`config.mk`:
```
export PLATFORM = asap7
export DESIGN_NAME = pong_pixel_gen
export DESIGN_NICKNAME = d
export VERILOG_FILES = /design/src/rtl/pong_pkg.sv /design/src/rtl/pong_paddle_ctrl.sv /design/src/rtl/pong_pixel_gen.sv
export SDC_FILE = /design/constraint.sdc
export NUM_CORES = 1
export LEC_CHECK = 0
export BUFFER_PORTS_ARGS = -buffer_cell BUFx2_ASAP7_75t_R
export CAP_MARGIN = 20
export CORE_UTILIZATION = 55
export CORNER = TC
export DETAILED_ROUTE_END_ITERATION = 8
export GPL_ROUTABILITY_DRIVEN = 1
export PLACE_DENSITY = 0.76
export SLEW_MARGIN = 0
export SYNTH_ARGS = -nofsm -noshare
export SYNTH_HDL_FRONTEND = slang
export SYNTH_SLANG_ARGS = --single-unit
```
`constraint.sdc`:
```
# times in ps, capacitances in fF
create_clock -name clk_100Mhz -period 930 [get_ports clk_100Mhz]
set_input_delay 0 -clock clk_100Mhz [delete_from_list [all_inputs] [get_ports clk_100Mhz]]
set_output_delay 0 -clock clk_100Mhz [all_outputs]
set_load 0.5 [all_outputs]
```
`src/rtl/pong_pkg.sv`:
```
// +--------------------------------------------------------------------+
// | pong_pkg: screen geometry, colours and FSM state type for pong.    |
// | Revision: 1.0                                                      |
// +--------------------------------------------------------------------+
`default_nettype none

package pong_pkg;

  localparam logic [9:0] H_RES      = 10'd640;
  localparam logic [9:0] V_RES      = 10'd480;
  localparam logic [9:0] H_MAX      = H_RES - 10'd1;
  localparam logic [9:0] V_MAX      = V_RES - 10'd1;
  localparam logic [9:0] FRAME_LINE = 10'd481;

  localparam logic [9:0] WALL_X_L      = 10'd32;
  localparam logic [9:0] WALL_X_R      = 10'd39;
  localparam logic [9:0] WALL_BOUNCE_X = 10'd40;
  localparam logic [9:0] PAD_X_L       = 10'd600;
  localparam logic [9:0] PAD_X_R       = 10'd603;
  localparam logic [9:0] BALL_SIZE     = 10'd8;

  localparam logic [9:0] BALL_X0 = 10'd316;
  localparam logic [9:0] BALL_Y0 = 10'd236;
  localparam logic [9:0] PAD_Y0  = 10'd204;

  localparam logic [11:0] RGB_BALL = 12'hF00;
  localparam logic [11:0] RGB_PAD  = 12'h0F0;
  localparam logic [11:0] RGB_WALL = 12'h00F;
  localparam logic [11:0] RGB_BG   = 12'h000;

  typedef enum logic [1:0] {
    SERVE = 2'd0,
    PLAY  = 2'd1,
    MISS  = 2'd2
  } pong_state_e;

  function automatic logic in_span(input logic [9:0] v, input logic [9:0] lo,
                                   input logic [9:0] hi);
    return (v >= lo) && (v <= hi);
  endfunction

endpackage

`default_nettype wire

```
`src/rtl/pong_paddle_ctrl.sv`:
```
// +--------------------------------------------------------------------+
// | pong_paddle_ctrl: paddle line position, stepped once per frame     |
// | tick and clamped to the visible area.  Revision: 1.0               |
// +--------------------------------------------------------------------+
`default_nettype none

module pong_paddle_ctrl
  import pong_pkg::*;
#(
  parameter int PAD_H   = 72,
  parameter int PAD_VEL = 3
) (
  input  logic       clk_100Mhz,
  input  logic       reset_n,
  input  logic       tick,
  input  logic       btn_up,
  input  logic       btn_down,
  output logic [9:0] pad_y
);

  localparam logic [9:0] PAD_Y_MAX = V_RES - 10'(PAD_H);
  localparam logic [9:0] STEP      = 10'(PAD_VEL);

  logic [9:0] r_pad_y;

  // Compare before subtracting/adding so the 10-bit value never wraps.
  always_ff @(posedge clk_100Mhz or negedge reset_n) begin
    if (!reset_n) begin
      r_pad_y <= PAD_Y0;
    end else if (tick && btn_up && !btn_down) begin
      r_pad_y <= (r_pad_y < STEP) ? 10'd0 : r_pad_y - STEP;
    end else if (tick && btn_down && !btn_up) begin
      r_pad_y <= (r_pad_y > PAD_Y_MAX - STEP) ? PAD_Y_MAX : r_pad_y + STEP;
    end
  end

  assign pad_y = r_pad_y;

endmodule

`default_nettype wire

```
`src/rtl/pong_pixel_gen.sv`:
```
// +--------------------------------------------------------------------+
// | pong_pixel_gen: pong game state and registered pixel colour.       |
// | Optional macro PONG_SCORE_EN enables the miss counter on score.    |
// | Revision: 1.0                                                      |
// +--------------------------------------------------------------------+
`default_nettype none

module pong_pixel_gen
  import pong_pkg::*;
#(
  parameter int PAD_H        = 72,
  parameter int PAD_VEL      = 3,
  parameter int BALL_VEL     = 2,
  parameter int SERVE_FRAMES = 60
) (
  input  logic        clk_100Mhz,
  input  logic        reset_n,
  input  logic        p_tick,
  input  logic [9:0]  x,
  input  logic [9:0]  y,
  input  logic        video_on,
  input  logic        btn_up,
  input  logic        btn_down,
  output logic [11:0] rgb,
  output logic [3:0]  score
);

  localparam int               CNT_W      = $clog2(SERVE_FRAMES + 1);
  localparam logic [9:0]       BVEL       = 10'(BALL_VEL);
  localparam logic [9:0]       PAD_SPAN   = 10'(PAD_H - 1);
  localparam logic [9:0]       BALL_LAST  = BALL_SIZE - 10'd1;
  localparam logic [9:0]       BOTTOM_LIM = V_MAX - BVEL;
  localparam logic [CNT_W-1:0] SERVE_LAST = CNT_W'(SERVE_FRAMES - 1);

  pong_state_e      r_state;
  logic [CNT_W-1:0] r_serve_cnt;
  logic [9:0]       r_ball_x, r_ball_y;
  logic             r_vx_neg, r_vy_neg;
  logic [11:0]      r_rgb;

  logic       w_frame_tick;
  logic [9:0] w_pad_y, w_pad_b, w_ball_r, w_ball_b;
  logic       w_hit_top, w_hit_bot, w_hit_wall, w_hit_pad, w_out;
  logic       w_vx_neg_nxt, w_vy_neg_nxt;
  logic [9:0] w_ball_x_nxt, w_ball_y_nxt;
  logic       w_in_ball, w_in_pad, w_in_wall;
  logic [11:0] w_rgb_nxt;

  assign w_frame_tick = p_tick && (x == 10'd0) && (y == FRAME_LINE);

  pong_paddle_ctrl #(
    .PAD_H   (PAD_H),
    .PAD_VEL (PAD_VEL)
  ) u_paddle (
    .clk_100Mhz (clk_100Mhz),
    .reset_n    (reset_n),
    .tick       (w_frame_tick),
    .btn_up     (btn_up),
    .btn_down   (btn_down),
    .pad_y      (w_pad_y)
  );

  assign w_pad_b  = w_pad_y + PAD_SPAN;
  assign w_ball_r = r_ball_x + BALL_LAST;
  assign w_ball_b = r_ball_y + BALL_LAST;

  assign w_hit_top  = r_ball_y <= BVEL;
  assign w_hit_bot  = w_ball_b >= BOTTOM_LIM;
  assign w_hit_wall = r_ball_x <= WALL_BOUNCE_X;
  assign w_hit_pad  = !r_vx_neg && in_span(w_ball_r, PAD_X_L, PAD_X_R) &&
                      (r_ball_y <= w_pad_b) && (w_ball_b >= w_pad_y);
  assign w_out      = w_ball_r > H_MAX;

  // Bounces are judged on the pre-move position; the move uses the new signs.
  always_comb begin
    w_vx_neg_nxt = r_vx_neg;
    w_vy_neg_nxt = r_vy_neg;
    if (w_hit_top)  w_vy_neg_nxt = 1'b0;
    if (w_hit_bot)  w_vy_neg_nxt = 1'b1;
    if (w_hit_wall) w_vx_neg_nxt = 1'b0;
    if (w_hit_pad)  w_vx_neg_nxt = 1'b1;
    w_ball_x_nxt = w_vx_neg_nxt ? r_ball_x - BVEL : r_ball_x + BVEL;
    w_ball_y_nxt = w_vy_neg_nxt ? r_ball_y - BVEL : r_ball_y + BVEL;
  end

  always_ff @(posedge clk_100Mhz or negedge reset_n) begin
    if (!reset_n) begin
      r_state     <= SERVE;
      r_serve_cnt <= '0;
      r_ball_x    <= BALL_X0;
      r_ball_y    <= BALL_Y0;
      r_vx_neg    <= 1'b0;
      r_vy_neg    <= 1'b0;
    end else if (w_frame_tick) begin
      case (r_state)
        SERVE: begin
          if (r_serve_cnt == SERVE_LAST) begin
            r_state     <= PLAY;
            r_serve_cnt <= '0;
            r_vx_neg    <= 1'b0;
            r_vy_neg    <= 1'b0;
          end else begin
            r_serve_cnt <= r_serve_cnt + 1'b1;
          end
        end
        PLAY: begin
          if (w_out) begin
            r_state <= MISS;
          end else begin
            r_vx_neg <= w_vx_neg_nxt;
            r_vy_neg <= w_vy_neg_nxt;
            r_ball_x <= w_ball_x_nxt;
            r_ball_y <= w_ball_y_nxt;
          end
        end
        MISS: begin
          r_state     <= SERVE;
          r_serve_cnt <= '0;
          r_ball_x    <= BALL_X0;
          r_ball_y    <= BALL_Y0;
          r_vx_neg    <= 1'b0;
          r_vy_neg    <= 1'b0;
        end
        default: r_state <= SERVE;
      endcase
    end
  end

`ifdef PONG_SCORE_EN
  logic [3:0] r_score;

  always_ff @(posedge clk_100Mhz or negedge reset_n) begin
    if (!reset_n) begin
      r_score <= 4'd0;
    end else if (w_frame_tick && (r_state == MISS)) begin
      r_score <= r_score + 4'd1;
    end
  end

  assign score = r_score;
`else
  assign score = 4'd0;
`endif

  assign w_in_ball = in_span(x, r_ball_x, w_ball_r) && in_span(y, r_ball_y, w_ball_b);
  assign w_in_pad  = in_span(x, PAD_X_L, PAD_X_R) && in_span(y, w_pad_y, w_pad_b);
  assign w_in_wall = in_span(x, WALL_X_L, WALL_X_R);

  always_comb begin
    w_rgb_nxt = RGB_BG;
    if (video_on) begin
      if (w_in_ball)      w_rgb_nxt = RGB_BALL;
      else if (w_in_pad)  w_rgb_nxt = RGB_PAD;
      else if (w_in_wall) w_rgb_nxt = RGB_WALL;
    end
  end

  always_ff @(posedge clk_100Mhz or negedge reset_n) begin
    if (!reset_n) begin
      r_rgb <= RGB_BG;
    end else if (p_tick) begin
      r_rgb <= w_rgb_nxt;
    end
  end

  assign rgb = r_rgb;

endmodule

`default_nettype wire

```
Word level (Yosys, flattened, before mapping):

Cells that the tools add are included.

* register bits: 52
* word-level logic and storage cells: 103
* output and inout port bits: 16

* reduce and logical (&&, ||, !) cells: 30
* order comparisons: 20
* add/subtract/negate cells: 10
* muxes and demuxes: 28
* equality and inequality tests: 7

Operators with widths (number)
* $mux W10: 8
* $ge A10 B10 Y1: 4
* $le A10 B10 Y1: 4
* $pmux W10 S2: 2
* $add A10 B2 Y10 const B: 3
* $sub A10 B2 Y10 const B: 3
* $mux W12: 2
* $add A10 B3 Y10 const B: 2
* $ge A10 B10 Y1 const B: 2
* $le A10 B10 Y1 const B: 2
* $le A10 B6 Y1 const B: 2
* $logic_and A1 B1 Y1: 17
* $pmux W6 S2: 1
* $add A10 B7 Y10 const B: 1
* $eq A10 B9 Y1 const B: 1
* $ge A10 B6 Y1 const B: 1
* $ge A10 B9 Y1 const B: 1
* $gt A10 B10 Y1 const B: 1
* $gt A10 B9 Y1 const B: 1
* $le A10 B2 Y1 const B: 1
* $logic_not A10 Y1: 1
* $lt A10 B2 Y1 const B: 1
* $mux W8: 1
* $mux W1: 7
* 17 further kinds: 26

Longest topological paths before layout:

Gate-level depths: netlist of the first run.

* depth in word-level cells: 10
* mapped depth: 18
* depth with buffers taken out: 15

Modules after synthesis:

A second synthesis of the first run with hierarchy kept.

* cells, all modules: 584
* area total of the unflattened synthesis: 69.969 um^2

By module, submodules not included
* pong_pixel_gen: cells an instance 470, area each 56.133 um^2, instances 1, seq. area each 11.751 um^2
* pong_paddle_ctrl: cells an instance 114, area each 13.836 um^2, instances 1, seq. area each 3.791 um^2

Least setup slack after synthesis of the first run:

OpenSTA, ideal clock, no wires.

* kind: reg-to-reg
* start: reg r_ball_x[1]
* end: reg r_ball_x[9]
* cell stages (with the launch flop): 17
* data arrival time: 624.2 ps
* data required time: 921.7 ps
* slack: 297.5 ps
* setup time: 8.3 ps
* cell sequence: DFFASRHQNx1 -> AO21x2 -> OR3x2 -> OR4x1 -> XNOR2x1 -> OR5x1 -> AO221x1 -> AOI211x1 -> NOR2x1 -> BUFx6f -> FAx1 -> INVx1 -> OR3x1 -> OR4x1 -> OA221x2 -> OA21x2 -> OR2x2

* cells in the longest elaborated chain, start to end: 10

Ends and longest elaborated chain
* from (decl): RTL line pong_pixel_gen.sv:37 `logic [9:0] r_ball_x, r_ball_y;`
* from (signal assigned): RTL line pong_pixel_gen.sv:112 `r_ball_x <= w_ball_x_nxt;`
* $add A10 B3 Y10: RTL line pong_pixel_gen.sv:64 `assign w_ball_r = r_ball_x + BALL_LAST;`
* $ge A10 B10 Y1 / $le A10 B10 Y1 (equally long branches): RTL line pong_pkg.sv:39 `return (v >= lo) && (v <= hi);`
* $logic_and A1 B1 Y1: RTL line pong_pkg.sv:39
* $logic_and A1 B1 Y1 (2 in a row): RTL line pong_pixel_gen.sv:70 `assign w_hit_pad = !r_vx_neg && in_span(w_ball_r, PAD_X_L, PAD_X_R) &&`
* $logic_and A1 B1 Y1: RTL line pong_pixel_gen.sv:71 `(r_ball_y <= w_pad_b) && (w_ball_b >= w_pad_y);`
* $mux W1: RTL line pong_pixel_gen.sv:81 `if (w_hit_pad) w_vx_neg_nxt = 1'b1;`
* $mux W10: RTL line pong_pixel_gen.sv:82 `w_ball_x_nxt = w_vx_neg_nxt ? r_ball_x - BVEL : r_ball_x + BVEL;`
* $mux W10: RTL line pong_pixel_gen.sv:107 `if (w_out) begin`
* $pmux W10 S2: RTL line pong_pixel_gen.sv:95 `case (r_state)`

Parallel ways exist; a longest one is shown, timed or not. The select of a mux whose other input is x is not followed.
A chain may end at the register's enable or synchronous reset.

Worst setup path in the final report of the first run:

* start: reg r_ball_x[3]
* end: reg r_ball_x[9]

Same word-level chain as after synthesis.

==> results_dict.tcl, run 1 <==
set metrics [dict create \
    outcome "finished clean" \
    avgSynthCellArea_sq_um 0.118 \
    ant_nets 0 \
    portBuffers 37 \
    cp.required_ps 987 \
    ir_drop_mv 0.700 \
    pwr-share-seq 0.438 \
    hpwl_mm 1.21 \
    synth_flop_cell "DFFASRHQNx1" \
    synth_area_leader_cell "DFFASRHQNx1" \
    cts_resized 0 \
    cts_buffer_depth 2 \
    crit_type "reg2reg" \
    clkPwrFrac 0.400 \
    ff_latch_area_sq_um 15.5 \
    clk_latency_ps 60 \
    switchingPower_uw 27.0 \
    critPathArrivalTime_ps 780 \
    design_area_sq_um 77.3 \
    synthCells 616 \
    synth_compound_area_frac 0.289 \
    cap_violations 0 \
    initial_core_util 0.562 \
    synthDominantCellAreaShare 0.213 \
    crit_top_cell "OR4x1" \
    synthToLayoutAreaGrowth_pct 6.00 \
    p_per_area_mw_per_mm2 1070 \
    drc_errors 0 \
    grt_pass1_vias 5246 \
    vias 6033 \
    vias_per_cell 8.12 \
    first_pass_iters 4 \
    synth_area_sq_um 72.9 \
    multi_input_area_sq_um 50.3 \
    nFillCells 744 \
    slowest_delay_ps 104 \
    leakage_nw 75.0 \
    clock_sinks 41 \
    tightest_slew_ps 177 \
    cts_root_buffer "BUFx4" \
    reg2reg_from "r_ball_x[3]$_DFFE_PN1P_" \
    route.detailed.wl_per_inst_um 2.18 \
    coreArea_sq_um 130 \
    cts_tree "built" \
    yosys.area_share.simple 0.257 \
    maxSlewViolCount 0 \
    hold_viol_final 0 \
    end_kind "flop" \
    slew-limit-headroom 0.445 \
    placed_area_sq_um 75.8 \
    swShare 0.325 \
    wl_m3_um 792 \
    synth_cell_types 47 \
    min_period_ps 723 \
    die_h_um 13.5 \
    ys_seq_area_frac 0.213 \
    synth_fa_ha_area_frac 0.0568 \
    async_flop_share 1.00 \
    grtUsageTotal 0.107 \
    synthXorXnorAreaFrac 0.0860 \
    combPwrFrac 0.162 \
    synth_area_leaders "DFFASRHQNx1, XNOR2x2, AO21x1, OA21x2, MAJx2" \
    synth_comb_area_leader "compound AO/OA/AOI/OAI gates" \
    cts-htree-levels 2 \
    drive_above_1_share 0.381 \
    wirelength_mm 1.62 \
    diodes 0 \
    dr.first_iter.drc_count 208 \
    rows 42 \
    grt_first_pass_wirelength_mm 2.54 \
    fmax_mhz 1380 \
    min_period_over_period 0.777 \
    yosys_register_bits 41 \
    rsz0062_at_grt "no" \
    cts.clk_slew.worst_paths_ps 25 \
    wl_m2_um 586 \
    setup_tns_ps 0 \
    p_int_uw 56.0 \
    wl_m4_um 214 \
    grt_max_degree 33 \
    ys_warn_count 1 \
    place_congestion 0.593 \
    cts-buffers-inserted 5 \
    startpoint "r_ball_x[3]$_DFFE_PN1P_" \
    cp-start-kind "flop" \
    io_pins 42 \
    die_w_um 13.5 \
    worst-path-max-fanout 13 \
    fp.dieArea_sq_um 183 \
    grt_overflow 0 \
    setup-violations-final 0 \
    nNetsFinal 686 \
    worstPathCellList "AO21x2 -> OR3x2 -> OR4x1 -> XNOR2x1 -> OR5x1 -> AO221x1 -> AOI211x1 -> NOR2x1 -> FAx1 -> INVx1 -> OR3x1 -> OR4x1 -> OA221x2 -> OA21x2 -> OR2x2" \
    skew_ps 4.49 \
    hold_path_class "in2async" \
    hold_slack_ps 3.06 \
    slowest_stage "DFFASRHQNx1" \
]
-- state kept, by name, summed over array words and instances (netlist names) --
register / flops
r_ball_y: 9
r_serve_cnt: 6
r_vx_neg: 1
rgb: 3
r_state: 2
u_paddle.pad_y: 10
r_vy_neg: 1
r_ball_x: 9
-- cells in the mapped netlist (all sizes together) (9+ instances only) --
cell	number
INV	66
BUF	54
AO21	49
DFFASRHQN	41
OA21	39
XNOR2	33
OR3	32
NAND2	31
MAJ	30
OR2	28
AND2	27
AND3	24
NOR2	17
OA211	17
OAI21	13
OR4	12
AND4	10
OR5	10
AO221	9
AOI21	9
-- metal layers --
| metal | track usage | part of all wire | up-vias |
|---|---|---|---|
| M6 | 0 | 0 | 0 |
| M2 | 0.256 | 0.36 | 3314 |
| M1 | - | - | 2228 |
| M3 | 0.220 | 0.49 | 450 |
| M5 | 0.0175 | 0.014 | 2 |
| M4 | 0.0285 | 0.13 | 39 |
| M7 | 0 | 0 | - |
-- worst paths after layout --
check,endpoint,slack (ps),cells after the start
hold reg to reg,r_vy_neg$_DFFE_PN0P_,61,1
hold / removal,r_serve_cnt[5]$_DFFE_PN0P_,3,3
max in group asynchronous,r_ball_y[1]$_DFFE_PN0P_,835,4
setup / recovery,r_ball_x[9]$_DFFE_PN0P_,207,15
min in group clk_100Mhz,rgb[3]$_DFFE_PN0P_,5,4
setup reg to reg,r_ball_x[9]$_DFFE_PN0P_,207,15
-- layout by cell type (no fill, tap or decap), types with 4 or more instances in the layout --
master       Yosys  layout
AND2x2          27      27
TIELOx1          1       4
OR4x1           12      12
AO21x1          47      47
INVx1           66      66
OA222x2          4       4
AND5x1           6       6
OR2x2           26      26
AND4x1          10      10
MAJx2           30      30
TIEHIx1          1      41
OAI22x1          6       6
XNOR2x2         32      32
BUFx2           47      47
BUFx4            0       5
OA22x2           5       5
AO221x1          8       8
XOR2x2           6       6
AO32x1           8       8
OA211x2         17      17
DFFASRHQNx1     41      41
OA21x2          39      39
AOI211x1         6       6
AO22x1           7       7
NAND2x1         31      31
AND3x1          24      24
AOI22x1          5       5
NOR2x1          17      17
AOI21x1          9       9
OAI21x1         13      13
OR5x1           10      10
OR3x1           31      31
-- worst max-delay path, delay by kind of cell, from the launching register on --
family,cells,cell delay [ps]
xor+xnor,1,28
flops,1,104
buf+inv,1,28
fa+ha+maj,1,68
simple gates,7,307
compound gates,5,180
-- cell families (layout without fill, tap and decap cells) --
logic type,count (synthesis),count (layout)
other,2,45
buffers and inverters,120,120
flip-flops,41,41
adder cells (fa/ha/maj),31,31
XOR/XNOR,39,39
AND/OR/NAND/NOR,201,201
AO/OA/AOI/OAI,182,182
-- power groups by stage --
stage          Combinational [mW]  Clock [mW]  Sequential, mW
2_1_floorplan             0.00833           0          0.0376
3_3_place_gp               0.0125           0          0.0376
3_5_place_dp               0.0126           0          0.0376
4_1_cts                    0.0133      0.0331          0.0363
5_1_grt                    0.0141      0.0351          0.0363
6_report                   0.0134      0.0332          0.0363
-- layout make-up --
type	instances	share of cell area
Inverter	66	0.0373
Tie cell	45	0.0255
Clock buffer	6	0.00886
Timing Repair Buffer	47	0.0443
Sequential cell	41	0.201
Clock inverter	1	0.00113
Multi-Input combinational cell	453	0.650
Tap cell	84	0.0317
-- repair_timing --
item	in CTS	in global routing
hold buffers	10	0
setup endpoints to repair	0	0
hold endpoints to repair	30	0
setup buffers	0	0
-- stage by stage --
step           std cells   util  total power, mW  worst slack [ps]
6_report             743  0.595           0.0830               207
5_1_grt              743  0.595           0.0855               187
4_1_cts              743  0.595           0.0828               214
3_5_place_dp         726  0.584           0.0502               217
3_3_place_gp         726  0.584           0.0501               227
2_1_floorplan        659      -           0.0459               297
Power figures use the tool's default switching activity.
==> run 2: changes to the inputs <==
--- a/config.mk
+++ b/config.mk
@@ -11,7 +11,7 @@
 export CORNER = TC
 export DETAILED_ROUTE_END_ITERATION = 8
 export GPL_ROUTABILITY_DRIVEN = 1
-export PLACE_DENSITY = 0.76
+export PLACE_DENSITY = 0.79
 export SLEW_MARGIN = 0
 export SYNTH_ARGS = -nofsm -noshare
 export SYNTH_HDL_FRONTEND = slang
==> constraint.sdc (replaced) <==
# times in ps, capacitances in fF
create_clock -name clk_100Mhz -period 580 [get_ports clk_100Mhz]
set_input_delay 0 -clock clk_100Mhz [delete_from_list [all_inputs] [get_ports clk_100Mhz]]
set_output_delay 0 -clock clk_100Mhz [all_outputs]
set_load 0.5 [all_outputs]
==> run 2 against run 1 <==
Compared with the run above: sequential power up 60%; fmax up 25%; count of clock-buffer cells in the layout down 1; global-route usage up 0.54 points; core utilization up 2.6 points; critical path depth unchanged; final cell count up 5.2%; clock power up 54%; die area unchanged; critical path type unchanged; largest cell class unchanged; largest power group unchanged.
==> results_dict.tcl, run 2 (same netlist as run 1, synthesis figures left out) <==
set metrics [dict create \
    outcome "finished clean" \
    io_pins 42 \
    grt_max_degree 25 \
    rows 42 \
    drc_errors 0 \
    pre_cts_ws_ps 4.41 \
    swShare 0.344 \
    die_h_um 13.5 \
    min_period_ps 576 \
    diodes 0 \
    mostFrequentLayoutCells "INVx1, AO21x1, BUFx2, DFFASRHQNx1, TIEHIx1" \
    end_kind "flop" \
    ant_nets 0 \
    wirelength_mm 1.68 \
    ir_drop_mv 0.956 \
    cap_violations 0 \
    slowest_stage "DFFASRHQNx1" \
    wl_m3_um 853 \
    p_total_uw 131 \
    setup-violations-final 0 \
    maxSlewViolCount 0 \
    nNetsFinal 724 \
    hold_path_class "in2reg" \
    placed_cells 755 \
    worstPathCellList "AO21x2 -> OR3x2 -> OR4x1 -> XNOR2x1 -> OR5x1 -> AO221x1 -> AOI211x1 -> NOR2x1 -> FAx1 -> INVx1 -> OR3x1 -> OR4x1 -> OA221x2 -> OA21x2 -> OR2x2" \
    switchingPower_uw 44.9 \
    cp.required_ps 636 \
    fp.dieArea_sq_um 183 \
    min_period_over_period 0.994 \
    cp-start-kind "flop" \
    p_int_uw 85.8 \
    synthToLayoutAreaGrowth_pct 10.6 \
    cts-htree-levels 2 \
    crit_type "reg2reg" \
    dr.first_iter.drc_count 163 \
    hpwl_mm 1.28 \
    grt_first_pass_wirelength_mm 2.67 \
    setup_ws_ps 3.72 \
    cts.clk_slew.worst_paths_ps 28 \
    largest_register_ffs 10 \
    cts_resized 0 \
    grt_overflow 0 \
    vias_per_cell 7.86 \
    initial_core_util 0.562 \
    rsz0062_at_grt "yes" \
    tightest_slew_ps 142 \
    pwr-share-seq 0.445 \
    clock_sinks 41 \
    cts-buffers-inserted 5 \
    wl_m2_um 587 \
    slowest_delay_ps 64 \
    crit_top_cell "OR4x1" \
    placed_area_sq_um 78.4 \
    hold_slack_ps 1.68 \
    clkPwrFrac 0.391 \
    grt_pass1_vias 5474 \
    combPwrFrac 0.165 \
    drive_above_1_share 0.415 \
    skew_ps 4.29 \
    p_per_area_mw_per_mm2 1620 \
    first_pass_iters 4 \
    route.detailed.wl_per_inst_um 2.15 \
    layoutNonFillerInstCount 782 \
    worst-path-max-fanout 6 \
    die_w_um 13.5 \
    vias 6145 \
    slew-limit-headroom 0.556 \
    place_congestion 0.583 \
    fmax_mhz 1740 \
    cts_tree "built" \
    hold_viol_final 0 \
    portBuffers 37 \
    cts_root_buffer "BUFx4" \
    critPathArrivalTime_ps 633 \
    leakage_nw 83.0 \
    cts_buffer_depth 2 \
    coreArea_sq_um 130 \
    grtUsageTotal 0.113 \
    design_area_sq_um 80.7 \
    final_common_cell "INVx1" \
    clk_latency_ps 60 \
    wl_m4_um 217 \
]
run 2: cell count changes in the layout (fill, tap and decap cells not counted), sizes merged:
cell / change
INV: +2
BUF: +37
run 2: path summary, 6_finish.rpt:
path | from | endpoint | slack [ps] | cells past startpoint
worst max-delay path | r_ball_x[2]$_DFFE_PN1P_ | r_ball_x[9]$_DFFE_PN0P_ | 4 | 15
worst min-delay path | p_tick | rgb[7]$_DFFE_PN0P_ | 2 | 4
worst max register to register | r_ball_x[2]$_DFFE_PN1P_ | r_ball_x[9]$_DFFE_PN0P_ | 4 | 15
worst min register to register | r_vy_neg$_DFFE_PN0P_ | r_vy_neg$_DFFE_PN0P_ | 61 | 1
max in group asynchronous | reset_n | r_serve_cnt[1]$_DFFE_PN0P_ | 469 | 5
min in group asynchronous | reset_n | r_vy_neg$_DFFE_PN0P_ | 8 | 4
run 2: what timing repair did:
item,4_1_cts,5_1_grt
hold endpoints to repair,30,0
setup buffers,0,9
setup endpoints to repair,0,2
hold buffers,10,0
run 2: area by class of cell:
| class | count | area (sq um) |
|---|---|---|
| Clock inverter | 3 | 0.262 |
| Sequential cell | 41 | 15.5 |
| Clock buffer | 5 | 0.510 |
| Multi-Input combinational cell | 453 | 50.3 |
| Tie cell | 45 | 1.97 |
| Tap cell | 84 | 2.45 |
| Fill cell | 716 | 49.1 |
| Inverter | 66 | 2.89 |
| Timing Repair Buffer | 85 | 6.81 |
run 2: routing by layer:
layer | up-vias | part of all wire | track usage
M7 | - | 0 | 0
M6 | 0 | 0 | 0
M5 | 0 | 0.012 | 0.0164
M4 | 24 | 0.13 | 0.0201
M3 | 424 | 0.51 | 0.236
M2 | 3393 | 0.35 | 0.273
M1 | 2304 | - | -
run 2: metrics by stage:
| step | TNS, ps | utilization |
|---|---|---|
| 2_1_floorplan | -76.9 | - |
| 6_report | 0 | 0.622 |
| 3_3_place_gp | 0 | 0.604 |
| 5_1_grt | -18.0 | 0.622 |
| 3_5_place_dp | 0 | 0.604 |
| 4_1_cts | 0 | 0.615 |
run 2: critical path: cells and delay by family, from the launching register on:
kind | cells | cell delay [ps]
fa+ha+maj | 1 | 33
compound gates | 5 | 163
simple gates | 7 | 266
buf+inv | 1 | 20
xor+xnor | 1 | 26
flops | 1 | 64
run 2: power groups by stage:
| stage | Combinational (mW) | Clock [mW] | Sequential (mW) |
|---|---|---|---|
| final | 0.0215 | 0.0511 | 0.0582 |
| after global routing | 0.0227 | 0.0547 | 0.0581 |
| after CTS | 0.0214 | 0.0520 | 0.0582 |
| after detailed placement | 0.0202 | 0 | 0.0602 |
| after global placement | 0.0199 | 0 | 0.0602 |
| after floorplan | 0.0133 | 0 | 0.0602 |
==> run 3: changes to the inputs <==
--- a/config.mk
+++ b/config.mk
@@ -5,13 +5,13 @@
 export SDC_FILE = /design/constraint.sdc
 export NUM_CORES = 1
 export LEC_CHECK = 0
-export BUFFER_PORTS_ARGS = -buffer_cell BUFx2_ASAP7_75t_R
 export CAP_MARGIN = 20
-export CORE_UTILIZATION = 55
+export CORE_UTILIZATION = 57
 export CORNER = TC
 export DETAILED_ROUTE_END_ITERATION = 8
+export DONT_BUFFER_PORTS = 1
 export GPL_ROUTABILITY_DRIVEN = 1
-export PLACE_DENSITY = 0.79
+export PLACE_DENSITY = 0.78
 export SLEW_MARGIN = 0
 export SYNTH_ARGS = -nofsm -noshare
 export SYNTH_HDL_FRONTEND = slang
==> run 3 against run 2 <==
Compared with the run above: combinational power fell by 30%; count of clock-buffer cells in the layout rose by 1; sequential power barely moved; fmax rose by 1.6%; cell area fell by 2.6%; critical path depth did not move; highest routed layer unchanged; clock power barely moved; core utilization rose by 1.1 points; register-to-register slack improved by 9 ps; worst setup slack improved by 9.1 ps.
==> results_dict.tcl, run 3 (same netlist as run 1, synthesis figures left out) <==
set metrics [dict create \
    pwr-share-seq 0.468 \
    hold_path_class "in2reg" \
    crit_type "reg2reg" \
    first_pass_iters 3 \
    slowest_delay_ps 64 \
    p_per_area_mw_per_mm2 1580 \
    coreArea_sq_um 124 \
    outcome "finished clean" \
    diodes 0 \
    ff2ff_path_depth 15 \
    ir_drop_mv 1.32 \
    clk_latency_ps 57 \
    worstHoldStart "y[8]" \
    setup-violations-final 0 \
    drive_above_1_share 0.391 \
    synthToLayoutAreaGrowth_pct 7.78 \
    clkPwrFrac 0.412 \
    wirelength_mm 1.63 \
    worstPathCellList "AO21x2 -> OR3x2 -> OR4x1 -> XNOR2x1 -> OR5x1 -> AO221x1 -> AOI211x1 -> NOR2x1 -> FAx1 -> INVx1 -> OR3x1 -> OR4x1 -> OA221x2 -> OA21x2 -> OR2x2" \
    grt_pass1_vias 5348 \
    slowest_stage "DFFASRHQNx1" \
    crit_top_cell "OR4x1" \
    fin_util 0.632 \
    io_pins 42 \
    p_int_uw 88.0 \
    initial_core_util 0.587 \
    leakage_nw 80.6 \
    route.detailed.wl_per_inst_um 2.17 \
    largest_register_ffs 10 \
    cts_resized 0 \
    die_h_um 13.3 \
    min_period_ps 567 \
    rr_endpoint "r_ball_x[9]$_DFFE_PN0P_" \
    nFillCells 660 \
    ant_nets 0 \
    final_common_cell "INVx1" \
    dr.first_iter.drc_count 165 \
    rows 41 \
    cap_violations 0 \
    hold_depth 4 \
    vias_per_cell 8.10 \
    reg2reg_from "r_ball_x[3]$_DFFE_PN1P_" \
    swShare 0.293 \
    min_period_over_period 0.978 \
    r2r_slack_ps 13 \
    cts_tree "built" \
    cp-start-kind "flop" \
    wl_m4_um 221 \
    nNetsFinal 697 \
    maxSlewViolCount 0 \
    tightest_slew_ps 186 \
    skew_ps 3.55 \
    vias 6092 \
    cts_buffer_depth 2 \
    hold_slack_ps 1.53 \
    grt_overflow 0 \
    slew-limit-headroom 0.420 \
    cts.clk_slew.worst_paths_ps 26 \
    worst-path-max-fanout 6 \
    place_congestion 0.586 \
    end_kind "flop" \
    grt_first_pass_wirelength_mm 2.59 \
    combPwrFrac 0.121 \
    cts_root_buffer "BUFx4" \
    die_w_um 13.3 \
    cts-buffers-inserted 5 \
    clock_sinks 41 \
    fp.dieArea_sq_um 177 \
    fmax_mhz 1760 \
    wl_m3_um 822 \
    grt_max_degree 33 \
    grtUsageTotal 0.110 \
    cp.required_ps 635 \
    cts-htree-levels 2 \
    drc_errors 0 \
    portBuffers 0 \
    critPathArrivalTime_ps 622 \
    hold_viol_final 0 \
    switchingPower_uw 36.5 \
    wl_m2_um 569 \
    hpwl_mm 1.25 \
    min_to "r_vx_neg$_DFFE_PN0P_" \
    mostFrequentLayoutCells "INVx1, AO21x1, DFFASRHQNx1, TIEHIx1, OA21x2" \
]
==> run 3: cell count changes in the layout (fill, tap and decap cells not counted) <==
cell,before,now
BUFx3,37,38
BUFx6f,1,0
BUFx8,0,1
INVx6,1,0
BUFx2,47,20
INVx4,0,1
INVx3,2,0
==> run 3: metrics by stage <==
step | setup slack, ps | instances | setup TNS (ps) | area [sq um] | total power, mW
3_3_place_gp | 11.9 | 717 | 0 | 75.7 | 0.0711
5_1_grt | -0.323 | 752 | -0.323 | 78.6 | 0.128
4_1_cts | 8.99 | 745 | 0 | 78.0 | 0.125
2_1_floorplan | -44.5 | 659 | -76.9 | 74.8 | 0.0735
3_5_place_dp | 1.68 | 717 | 0 | 75.7 | 0.0712
6_report | 12.8 | 752 | 0 | 78.6 | 0.125
==> run 3: final cells by class <==
class | instances | area (sq um) | share of cell area
tie | 45 | 1.97 | 0.0250
clock inverter | 1 | 0.0875 | 0.00111
clock buffer | 6 | 0.685 | 0.00872
inverter | 66 | 2.89 | 0.0367
multi-input combinational | 453 | 50.3 | 0.639
sequential | 41 | 15.5 | 0.198
timing repair buffer | 58 | 4.78 | 0.0608
tap | 82 | 2.39 | 0.0304
==> run 3: worst max-delay path by stage <==
stage | end | slack (ps) | startpoint | cells after the start
after floorplan | r_ball_x[9]$_DFFE_PN0P_ | -44 | r_ball_x[2]$_DFFE_PN1P_ | 16
after global placement | r_ball_x[9]$_DFFE_PN0P_ | 12 | r_ball_x[3]$_DFFE_PN1P_ | 15
after detailed placement | r_ball_x[9]$_DFFE_PN0P_ | 2 | r_ball_x[2]$_DFFE_PN1P_ | 15
after CTS | r_ball_x[9]$_DFFE_PN0P_ | 9 | r_ball_x[2]$_DFFE_PN1P_ | 15
after global routing | r_ball_x[9]$_DFFE_PN0P_ | -0.3 | r_ball_x[2]$_DFFE_PN1P_ | 15
final | r_ball_x[9]$_DFFE_PN0P_ | 13 | r_ball_x[3]$_DFFE_PN1P_ | 15
==> run 3: what timing repair did <==
action | in CTS | in global routing
hold endpoints to repair | 45 | 0
setup endpoints to repair | 1 | 1
gates cloned | 0 | 0
setup buffers | 1 | 7
hold buffers | 20 | 0
pin swaps | 1 | 4
==> run 3: routing by layer <==
| layer | part of all wire | GRT usage |
|---|---|---|
| M2 | 0.35 | 0.256 |
| M3 | 0.50 | 0.227 |
| M4 | 0.14 | 0.0349 |
| M5 | 0.010 | 0.0167 |
| M6 | 0 | 0 |
| M7 | 0 | 0 |
==> run 3: power groups by stage <==
stage	registers (mW)	clock network [mW]	logic [mW]
3_3_place_gp	0.0602	0	0.0108
4_1_cts	0.0583	0.0517	0.0150
3_5_place_dp	0.0602	0	0.0110
6_report	0.0583	0.0513	0.0150
5_1_grt	0.0582	0.0543	0.0159
2_1_floorplan	0.0602	0	0.0133
==> run 3: worst max-delay path: cells and delay by family, from the launching register on <==
family	cells	cell delay (ps)
AND/OR/NAND/NOR	7	259
XOR/XNOR	1	29
flip-flops	1	64
adder cells (fa/ha/maj)	1	31
buffers and inverters	1	18
AO/OA/AOI/OAI	5	160
